[config.mk]
export PLATFORM = ihp-sg13g2
export DESIGN_NAME = seq_match_window_counter
export DESIGN_NICKNAME = d
export VERILOG_FILES = /design/src/rtl/seq_match_window_counter.sv
export SDC_FILE = /design/constraint.sdc
export NUM_CORES = 1
export LEC_CHECK = 0
export BUFFER_PORTS_ARGS = -buffer_cell sg13g2_buf_2
export CAP_MARGIN = 20
export CELL_PAD_IN_SITES_DETAIL_PLACEMENT = 0
export CELL_PAD_IN_SITES_GLOBAL_PLACEMENT = 1
export CORE_MARGIN = 35
export CORE_UTILIZATION = 45
export CTS_CLUSTER_DIAMETER = 40
export CTS_CLUSTER_SIZE = 8
export DETAILED_ROUTE_END_ITERATION = 6
export GPL_TIMING_DRIVEN = 0
export PLACE_DENSITY_LB_ADDON = 0.12
export SLEW_MARGIN = 5
export SYNTH_ARGS = -nofsm -noshare
export SYNTH_HDL_FRONTEND = slang
export SYNTH_SLANG_ARGS = --single-unit
export TNS_END_PERCENT = 30
[constraint.sdc]
create_clock -name Clk -period 1.3 [get_ports Clk]
set_clock_uncertainty 0.15 [all_clocks]
set_input_delay 0.065 -clock Clk [delete_from_list [all_inputs] [get_ports Clk]]
set_output_delay 0.065 -clock Clk [all_outputs]
set_load 0.1 [all_outputs]
[src/rtl/seq_match_window_counter.sv]
// Counts Match strobes over fixed WINDOW-cycle windows and offers one
// saturating count per window on a valid/ready report port.
module seq_match_window_counter #(
   parameter int CNT_W  = 8,
   parameter int WINDOW = 16
) (
   input  logic             Clk,
   input  logic             Rst,
   input  logic             En,
   input  logic             Clr,
   input  logic             Match,
   output logic [CNT_W-1:0] RptCnt,
   output logic             RptSat,
   output logic             RptValid,
   input  logic             RptReady,
   output logic             Lost,
   output logic             Busy
);

   localparam int              TW      = $clog2(WINDOW);
   localparam logic [TW-1:0]   T_LAST  = TW'(WINDOW - 1);
   localparam logic [CNT_W-1:0] CNT_MAX = '1;

   typedef enum logic {S_IDLE, S_RUN} state_t;

   state_t           state_q, state_d;
   logic [TW-1:0]    timer_q, timer_d;
   logic [CNT_W-1:0] wcnt_q, wcnt_d;
   logic             wsat_q, wsat_d;
   logic [CNT_W-1:0] rpt_cnt_q, rpt_cnt_d;
   logic             rpt_sat_q, rpt_sat_d;
   logic             rpt_valid_q, rpt_valid_d;
   logic             lost_q, lost_d;

   // Window count and saturation including the current cycle's Match
   logic [CNT_W-1:0] cnt_nxt;
   logic             sat_nxt;

   always_ff @(posedge Clk or posedge Rst) begin
      if (Rst) state_q <= S_IDLE;
      else     state_q <= state_d;
   end

   always_comb begin
      state_d = state_q;
      if (Clr) begin
         state_d = En ? S_RUN : S_IDLE;
      end else begin
         case (state_q)
            S_IDLE:  if (En)  state_d = S_RUN;
            S_RUN:   if (!En) state_d = S_IDLE;
            default: state_d = S_IDLE;
         endcase
      end
   end

   always_comb begin
      Busy = (state_q == S_RUN);
   end

   always_comb begin
      cnt_nxt = wcnt_q;
      sat_nxt = wsat_q;
      if (Match) begin
         if (wcnt_q == CNT_MAX) sat_nxt = 1'b1;
         else                   cnt_nxt = wcnt_q + 1'b1;
      end
   end

   always_comb begin
      timer_d     = timer_q;
      wcnt_d      = wcnt_q;
      wsat_d      = wsat_q;
      rpt_cnt_d   = rpt_cnt_q;
      rpt_sat_d   = rpt_sat_q;
      rpt_valid_d = rpt_valid_q;
      lost_d      = lost_q;
      if (Clr) begin
         timer_d     = '0;
         wcnt_d      = '0;
         wsat_d      = 1'b0;
         rpt_cnt_d   = '0;
         rpt_sat_d   = 1'b0;
         rpt_valid_d = 1'b0;
         lost_d      = 1'b0;
      end else begin
         if (rpt_valid_q && RptReady) rpt_valid_d = 1'b0;
         if (state_q == S_RUN) begin
            if (!En) begin
               // Leaving RUN drops the partial window; a pending report survives
               timer_d = '0;
               wcnt_d  = '0;
               wsat_d  = 1'b0;
            end else if (timer_q == T_LAST) begin
               rpt_cnt_d   = cnt_nxt;
               rpt_sat_d   = sat_nxt;
               rpt_valid_d = 1'b1;
               if (rpt_valid_q && !RptReady) lost_d = 1'b1;
               timer_d = '0;
               wcnt_d  = '0;
               wsat_d  = 1'b0;
            end else begin
               timer_d = timer_q + 1'b1;
               wcnt_d  = cnt_nxt;
               wsat_d  = sat_nxt;
            end
         end
      end
   end

   always_ff @(posedge Clk or posedge Rst) begin
      if (Rst) begin
         timer_q     <= '0;
         wcnt_q      <= '0;
         wsat_q      <= 1'b0;
         rpt_cnt_q   <= '0;
         rpt_sat_q   <= 1'b0;
         rpt_valid_q <= 1'b0;
         lost_q      <= 1'b0;
      end else begin
         timer_q     <= timer_d;
         wcnt_q      <= wcnt_d;
         wsat_q      <= wsat_d;
         rpt_cnt_q   <= rpt_cnt_d;
         rpt_sat_q   <= rpt_sat_d;
         rpt_valid_q <= rpt_valid_d;
         lost_q      <= lost_d;
      end
   end

   assign RptCnt   = rpt_cnt_q;
   assign RptSat   = rpt_sat_q;
   assign RptValid = rpt_valid_q;
   assign Lost     = lost_q;

endmodule

Word-level counts from Yosys, hierarchy flattened
Index checks and enable logic that the tools add are counted.
{"block": "totals", "ff_bits": 25, "in_bits": 6, "output_inout_bits": 12, "word_cells": 56}
{"block": "classes", "add_sub_neg": 2, "n_eq_ne": 2, "mux": 35, "reduce_logical": 9}
{"cell": "two-way mux 8 bit", "n": 10}
{"cell": "two-way mux 1 bit", "n": 21}
{"cell": "two-way mux 4 bit", "n": 4}
{"cell": "adder 8 x 1 -> 8 bit, second input constant", "n": 1}
{"cell": "equality test 8 bit, second input constant", "n": 1}
{"cell": "nonzero test 2 bit", "n": 4}
{"cell": "adder 4 x 1 -> 4 bit, second input constant", "n": 1}
{"cell": "equality test 4 bit, second input constant", "n": 1}
{"cell": "AND reduction 4 bit", "n": 1}
{"cell": "AND reduction 3 bit", "n": 1}
{"cell": "logical AND 1 bit", "n": 2}
{"cell": "zero test 1 bit", "n": 1}

Depth between registers and ports, before layout
Gate-level depths: netlist (run 1).
{"block": "depth", "ltp_word": 7, "depth_mapped": 6, "ltp_nobuf": 4}

Worst setup path after synthesis (run 1)
No wires, ideal clock.
{"block": "synth_timing", "path_type": "register to register", "start": "register state_q (netlist: Busy)", "end": "register rpt_cnt_q[4] (netlist: RptCnt[4])", "setup_time_ns": 0.126, "arrival_ns": 1.129, "slack_ns": -0.104, "path_stages_with_launch": 7, "n_path_buf": 2, "period_less_slack_ns": 1.404, "path_cell_list": "dfrbpq_1 -> buf_2 -> nand2_1 -> or2_1 -> buf_4 -> nor4_2 -> nor3_1"}
{"block": "synth_via", "elab_chain_len": 2}
{"item": "start, declared", "line": "26", "source": "state_t state_q, state_d;"}
{"item": "start signal, assigned", "line": "41", "source": "else state_q <= state_d;"}
{"item": "nonzero test 2 bit (no line)"}
{"item": "AND reduction 3 bit (no line)"}
{"item": "end signal, assigned", "line": "124", "source": "rpt_cnt_q <= rpt_cnt_d;"}
{"item": "end, declared", "line": "30", "source": "logic [CNT_W-1:0] rpt_cnt_q, rpt_cnt_d;"}
No other way between the ends.
A chain may end at the register's enable or synchronous reset.

Final worst setup path (run 1)
{"block": "layout_timing", "start": "register state_q (netlist: Busy)", "end": "register wcnt_q[0]"}
{"block": "layout_via", "elab_chain_len": 1}
{"item": "nonzero test 2 bit (no line)"}
{"item": "end signal, assigned", "line": "122", "source": "wcnt_q <= wcnt_d;"}
{"item": "end, declared", "line": "28", "source": "logic [CNT_W-1:0] wcnt_q, wcnt_d;"}
No other way between the ends.

==> results of run 1 <==
==> cells in the final DEF, fill, tap and decap left out <==
master         synthesis  final
a21oi_1               17     17
a21o_1                 1      1
or3_1                  1      1
buf_1                  1     11
or2_1                  2      2
and2_1                 2      2
nand2b_1               2      2
a22oi_1                3      3
o21ai_1               19     19
buf_2                  2     22
dfrbpq_1              25     21
buf_4                  3     10
inv_1                  9     12
nor2_2                 1      2
nand4_1                6      6
mux2_1                 1      1
nand3_1               10     10
nor2b_1                4      4
nor3_1                 7      7
nor4_2                 1      1
nand2_1               13     12
nor2_1                11     10
and4_1                 1      1
and3_1                 2      2
nand2_2                1      2
dfrbpq_2               0      4
dlygate4sd3_1          0      4
and4_2                 1      1
==> state kept, by name (all words and copies together) (netlist names) <==
signal and count:
Lost 1, wcnt_q 8, RptSat 1, wsat_q 1, timer_q 4, RptValid 1
Busy 1, RptCnt 8
==> timing repair <==
| item | CTS | global route |
|---|---|---|
| hold endpoints to repair | 7 | 0 |
| hold buffers | 4 | 0 |
| setup buffers | 2 | 2 |
| gates resized for setup | 4 | 8 |
| gates cloned | 0 | 0 |
| pin swaps | 1 | 4 |
| setup endpoints to repair | 12 | 16 |
==> worst max-delay path, cell delays in order, from the launching register on <==
cell	delay [ns]
dfrbpq_2	0.19
buf_2	0.08
buf_2	0.12
and4_2	0.21
buf_4	0.11
buf_4	0.11
o21ai_1	0.05
a21oi_1	0.10
==> layer usage <==
layer	vias up	wire (um)	part of all wire, %
Metal1	618	-	-
Metal2	551	2322	49
Metal3	24	2278	48
Metal4	0	96	2.0
Metal5	-	0	0
==> through the flow <==
step,power [mW],hold slack (ns)
floorplan,1.094,-0.05287
global placement,1.113,0.05900
detailed placement,1.119,0.05590
finish,1.436,0.009778
global route,1.473,0.03034
CTS,1.442,0.004527
==> cells by family after synthesis <==
| family | Yosys count | share of synthesized area (%) |
|---|---|---|
| AND/OR/NAND/NOR | 65 | 25.62 |
| AO/OA/AOI/OAI | 40 | 15.96 |
| flip-flops | 25 | 52.57 |
| buffers and inverters | 15 | 5.063 |
| multiplexers | 1 | 0.7789 |
==> where the power goes <==
part           total [mW]  internal, mW  switching [mW]
sequential           1.04          1.04         0.00272
clock               0.321         0.149           0.171
combinational      0.0713        0.0273          0.0440
==> layout make-up <==
class                      instances  area, um^2
multi-input combinational        106       994.3
timing repair buffer              36       348.4
clock inverter                     3       16.33
clock buffer                       5       72.58
sequential                        25        1232
buffer                             6       68.95
fill                             291        2085
inverter                           9       48.99
==> worst min-delay path by stage <==
stage / start / end / slack [ns] / cells past startpoint
2_1_floorplan: En / Busy$_DFF_PP0_ / -0.05 / 0
3_3_place_gp: En / Busy$_DFF_PP0_ / 0.06 / 1
3_5_place_dp: En / Busy$_DFF_PP0_ / 0.06 / 1
4_1_cts: Clr / RptCnt[3]$_DFFE_PP0P_ / 0.005 / 5
5_1_grt: Clr / RptCnt[3]$_DFFE_PP0P_ / 0.03 / 5
6_report: Clr / RptCnt[3]$_DFFE_PP0P_ / 0.01 / 5
==> run metrics, run 1 <==
grt Metal3 use 5.700%; Layout area overhead 19.39%; largest net degree at the start of global routing 9; DR vias 1193; Main synth FF type dfrbpq_1; Max Cap Viol 0; most frequent cells after synthesis dfrbpq_1, o21ai_1, a21oi_1; CTS root buffer buf_4; post-synthesis cell count 146; drt first pass iters 4; status finished, final reports clean; #FFs+latches synth 25; Arr. time, crit path 1.17 ns; Final Non-Filler Cells 190; area share of the largest cell type after synthesis 52.57%; Clock Tree Buf Depth 2; Clock Sinks 25; # setup viols final 0; Cell variety after synth 26; Die Span Y 142.0 um; first-pass GRT wire length 7264 um; H-tree depth 2; cell taking the most area after synthesis dfrbpq_1; endpoints failing hold 0; GP Congestion 0.4977; worst-skew pair later-pin latency 0.20 ns; critical path required time 1.22 ns; DRT iter0 DRCs 62; # diodes 0; placed insts 174; CP Capture Type register; core region area 4866 um^2; Slew Limit Fails 0; die area 20150 um^2; Power Density 516.2 nW/um^2; final instance area 2781 um^2; row cnt 18; Max Fanout on Critical Path 8; DPL Wire Length 3637 um; CP Launch Type register; launch point of the worst path Busy$_DFF_PP0_; RSZ-0062 raised after global routing no; Metal2 GRT Util 7.271%; share of post-route cells with drive strength above 1 22.11%; crit path to wcnt_q[0]$_DFFE_PP0P_; reg2reg start Busy$_DFF_PP0_; DP Worst Slack -0.1241 ns; Placed Instance Area 2566 um^2; worst setup margin 0.04974 ns; worst hold path class in -> reg; Ports 18; pins over their fanout limit 0; CP Class reg -> reg; YS warnings 1; initial core utilization 47.87%; fmax 0.7998 GHz; Die X 142.0 um; Metal4 usage 0%; setup TNS 0 ns; post-route minimum period 1.250 ns; Mapped Nets 152; GR Overflow Total 0; GRT Util Overall 3.206%; post-DR wirelength/cell 24.72 um; Slew @ Worst Pin 0.2772 ns; Post-Syn Area 2330 um^2; Worst R2R End wcnt_q[0]$_DFFE_PP0P_; period utilization 96.17%; Detail Route Antenna Nets 0; R2R Setup Slk 0.05 ns; FF-to-FF path depth 7; CTS Buf Count 5; fin nets 195; Max IR drop VDD 4.650 mV; Tap Count 0; Synth area leaders dfrbpq_1, o21ai_1, a21oi_1; count leader, synth dfrbpq_1; vias per inst 6.279; initial antenna violation count 0; sequential fraction of the synthesis area 52.57%; post-layout util 57.16%; relative slew slack 88.94%; clock transition at the registers of the reported paths 0.05 ns; Mean Syn Cell Area 15.96 um^2; Static Leak 140.0 nW; global routing's busiest layer Metal2; TritonCTS clock tree built; Routed WL 4697 um; number of global-route vias before repair 1166; IO buf count 17; post-route DRC violation count 0
No activity file was read; power rests on OpenSTA's default activity.
==> run 2: changes to the inputs <==
--- a/config.mk
+++ b/config.mk
@@ -10,7 +10,7 @@
 export CELL_PAD_IN_SITES_DETAIL_PLACEMENT = 0
 export CELL_PAD_IN_SITES_GLOBAL_PLACEMENT = 1
 export CORE_MARGIN = 35
-export CORE_UTILIZATION = 45
+export CORE_UTILIZATION = 48
 export CTS_CLUSTER_DIAMETER = 40
 export CTS_CLUSTER_SIZE = 8
 export DETAILED_ROUTE_END_ITERATION = 6
==> constraint.sdc (replaced) <==
create_clock -name Clk -period 1.6 [get_ports Clk]
set_clock_uncertainty 0.15 [all_clocks]
set_input_delay 0.08 -clock Clk [delete_from_list [all_inputs] [get_ports Clk]]
set_output_delay 0.08 -clock Clk [all_outputs]
set_load 0.1 [all_outputs]
==> run 2 against run 1 <==
Global-route usage is 0.20 points higher. Non-clock buffer count is 3 lower. Sequential power is 19% lower. Routed wire length is 2.6% higher. Count of clock-buffer cells in the layout stayed put. Final area is 2.0% lower. Total power is 19% lower. Sequential cell count stayed put. Register-to-register slack better by 0.10 ns.
==> run metrics, run 2 (synthesis gave the netlist of run 1 again) <==
relative slew slack 88.04% (was 88.94%); post-CTS resize count 0 (was 4); Slew @ Worst Pin 0.2998 ns (was 0.2772 ns); sw frac 15.46% (was 15.18%); DPL Wire Length 3667 um (was 3637 um); DR vias 1171 (was 1193); most frequent cells in the layout dfrbpq_1, buf_2, o21ai_1 (was buf_2, dfrbpq_1, o21ai_1); GP Congestion 0.4828 (was 0.4977); Die X 139.7 um (was 142.0 um); Final Non-Filler Cells 187 (was 190); # diodes 0 (unchanged); Slew Limit Fails 0 (unchanged); Arr. time, crit path 1.38 ns (was 1.17 ns); Static Leak 121.0 nW (was 140.0 nW); sw power 0.1804 mW (was 0.2180 mW); clock transition at the registers of the reported paths 0.05 ns (about the same); Power Density 428.2 nW/um^2 (was 516.2 nW/um^2); Layout area overhead 16.98% (was 19.39%); worst-skew pair later-pin latency 0.20 ns (about the same); Detail Route Antenna Nets 0 (unchanged); clock share of power 22.6% (was 22.3%); wire length on Metal4 39 um (was 96 um); CP Launch Type register (unchanged); # Post-CTS Setup Buffers 0 (was 2); worst hold path class reg -> reg (was in -> reg); post-route DRC violation count 0 (unchanged); post-DR wirelength/cell 25.77 um (was 24.72 um); pins over their fanout limit 0 (unchanged); Max IR drop VDD 2.823 mV (was 4.650 mV); first-pass GRT wire length 7632 um (was 7264 um); core region area 4473 um^2 (was 4866 um^2); GR Overflow Total 0 (unchanged); highest-delay cell along the critical path nor4_2 (was and4_2); number of global-route vias before repair 1208 (was 1166); period utilization 90.45% (was 96.17%); initial core utilization 52.09% (was 47.87%); most common cell after layout, fill and taps aside dfrbpq_1 (was buf_2); H-tree depth 2 (unchanged); DP Worst Slack 0.1569 ns (was -0.1241 ns); CTS Buf Count 5 (unchanged); die area 19510 um^2 (was 20150 um^2); wire length on Metal2 2573 um (was 2322 um); Clock Sinks 25 (unchanged); Max Fanout on Critical Path 8 (unchanged); Placed Instance Area 2571 um^2 (was 2566 um^2); Tap Count 0 (unchanged); DRT iter0 DRCs 68 (was 62); final instance area 2725 um^2 (was 2781 um^2); worst path cell trace buf_2 > buf_1 > nand2_1 > or2_1 > buf_4 > buf_1 > nor4_2 > nor3_1 (was buf_2 > buf_2 > and4_2 > buf_4 > buf_4 > o21ai_1 > a21oi_1); CP Class reg -> reg (unchanged); row cnt 17 (was 18); setup TNS 0 ns (unchanged); drt first pass iters 4 (unchanged); Combinational Power Share 4.8% (was 5.0%); FILL cells 244 (was 291); post-route minimum period 1.447 ns (was 1.250 ns); endpoints failing hold 0 (unchanged); R2R Setup Slk 0.15 ns (was 0.05 ns); wire length on Metal3 2205 um (was 2278 um); WP buf/inv 4 (unchanged); placed insts 175 (was 174); status finished, final reports clean (unchanged); CP dominant cell by count buf_1; RSZ-0062 raised after global routing no (unchanged); fin nets 192 (was 195); # setup viols final 0 (unchanged); CP Capture Type register (unchanged); CTS root buffer buf_4 (unchanged); fmax 0.6910 GHz (was 0.7998 GHz); Max Cap Viol 0 (unchanged); IO buf count 17 (unchanged); max incr delay on CP 0.21 ns (about the same); TritonCTS clock tree built (unchanged); area occupied by multi-input gates 987.0 um^2 (was 994.3 um^2); CP delay by family, top simple AND/OR/NAND/NOR gates (was buffers and inverters); critical path required time 1.53 ns (was 1.22 ns); Clock Tree Buf Depth 2 (unchanged); Routed WL 4819 um (was 4697 um); Register Area 1225 um^2 (was 1232 um^2); initial antenna violation count 0 (unchanged); Int Pwr 0.9864 mW (was 1.218 mW); share of post-route cells with drive strength above 1 16.58% (was 22.11%); Reg power frac 72.6% (was 72.7%); worst setup margin 0.1528 ns (was 0.04974 ns); vias per inst 6.262 (was 6.279); # hold bufs at CTS 4 (unchanged); Ports 18 (unchanged); Die Span Y 139.7 um (was 142.0 um); GRT Util Overall 3.409% (was 3.206%); largest net degree at the start of global routing 9 (unchanged)
==> run 2: power groups by stage <==
stage	Sequential, mW	Combinational, mW	Clock [mW]
after detailed placement	0.859	0.0506	0
after global routing	0.845	0.0617	0.292
after floorplan	0.863	0.0253	0
final	0.847	0.0563	0.264
after CTS	0.846	0.0568	0.268
after global placement	0.859	0.0446	0
==> run 2: cell type report <==
cell class / instances / area share (%)
Clock inverter: 3 / 0.5992
Clock buffer: 5 / 2.663
Buffer: 6 / 2.530
Timing Repair Buffer: 33 / 11.25
Inverter: 9 / 1.798
Multi-Input combinational cell: 106 / 36.22
Sequential cell: 25 / 44.94
==> run 2: tightest hold or removal path, stage by stage (launching register included) <==
cell and delay (ns):
dfrbpq_1 0.18, a21oi_1 0.05, a21oi_1 0.03
==> run 2: path summary, 6_finish.rpt <==
kind,cells past startpoint,from,endpoint
worst max-delay path,8,Busy$_DFF_PP0_,RptCnt[4]$_DFFE_PP0P_
worst min-delay path,2,wsat_q$_DFFE_PP0P_,wsat_q$_DFFE_PP0P_
worst max register to register,8,Busy$_DFF_PP0_,RptCnt[4]$_DFFE_PP0P_
worst min register to register,2,wsat_q$_DFFE_PP0P_,wsat_q$_DFFE_PP0P_
max in group asynchronous,4,Rst,RptCnt[2]$_DFFE_PP0P_
min in group asynchronous,4,Rst,wsat_q$_DFFE_PP0P_
==> run 2: per-layer routing <==
metal | track usage (%) | part of all wire, %
Metal3 | 5.735 | 46
Metal4 | 0 | 0.81
Metal5 | 0 | 0
Metal2 | 8.141 | 53
==> run 2: stage by stage <==
stage / hold WS [ns] / power [mW] / util (%)
floorplan: -0.03777 / 0.8878 / -
global placement: 0.07591 / 0.9034 / 55.54
detailed placement: 0.07244 / 0.9093 / 57.48
CTS: 0.1428 / 1.171 / 60.93
global route: 0.1691 / 1.199 / 60.93
finish: 0.1392 / 1.167 / 60.93
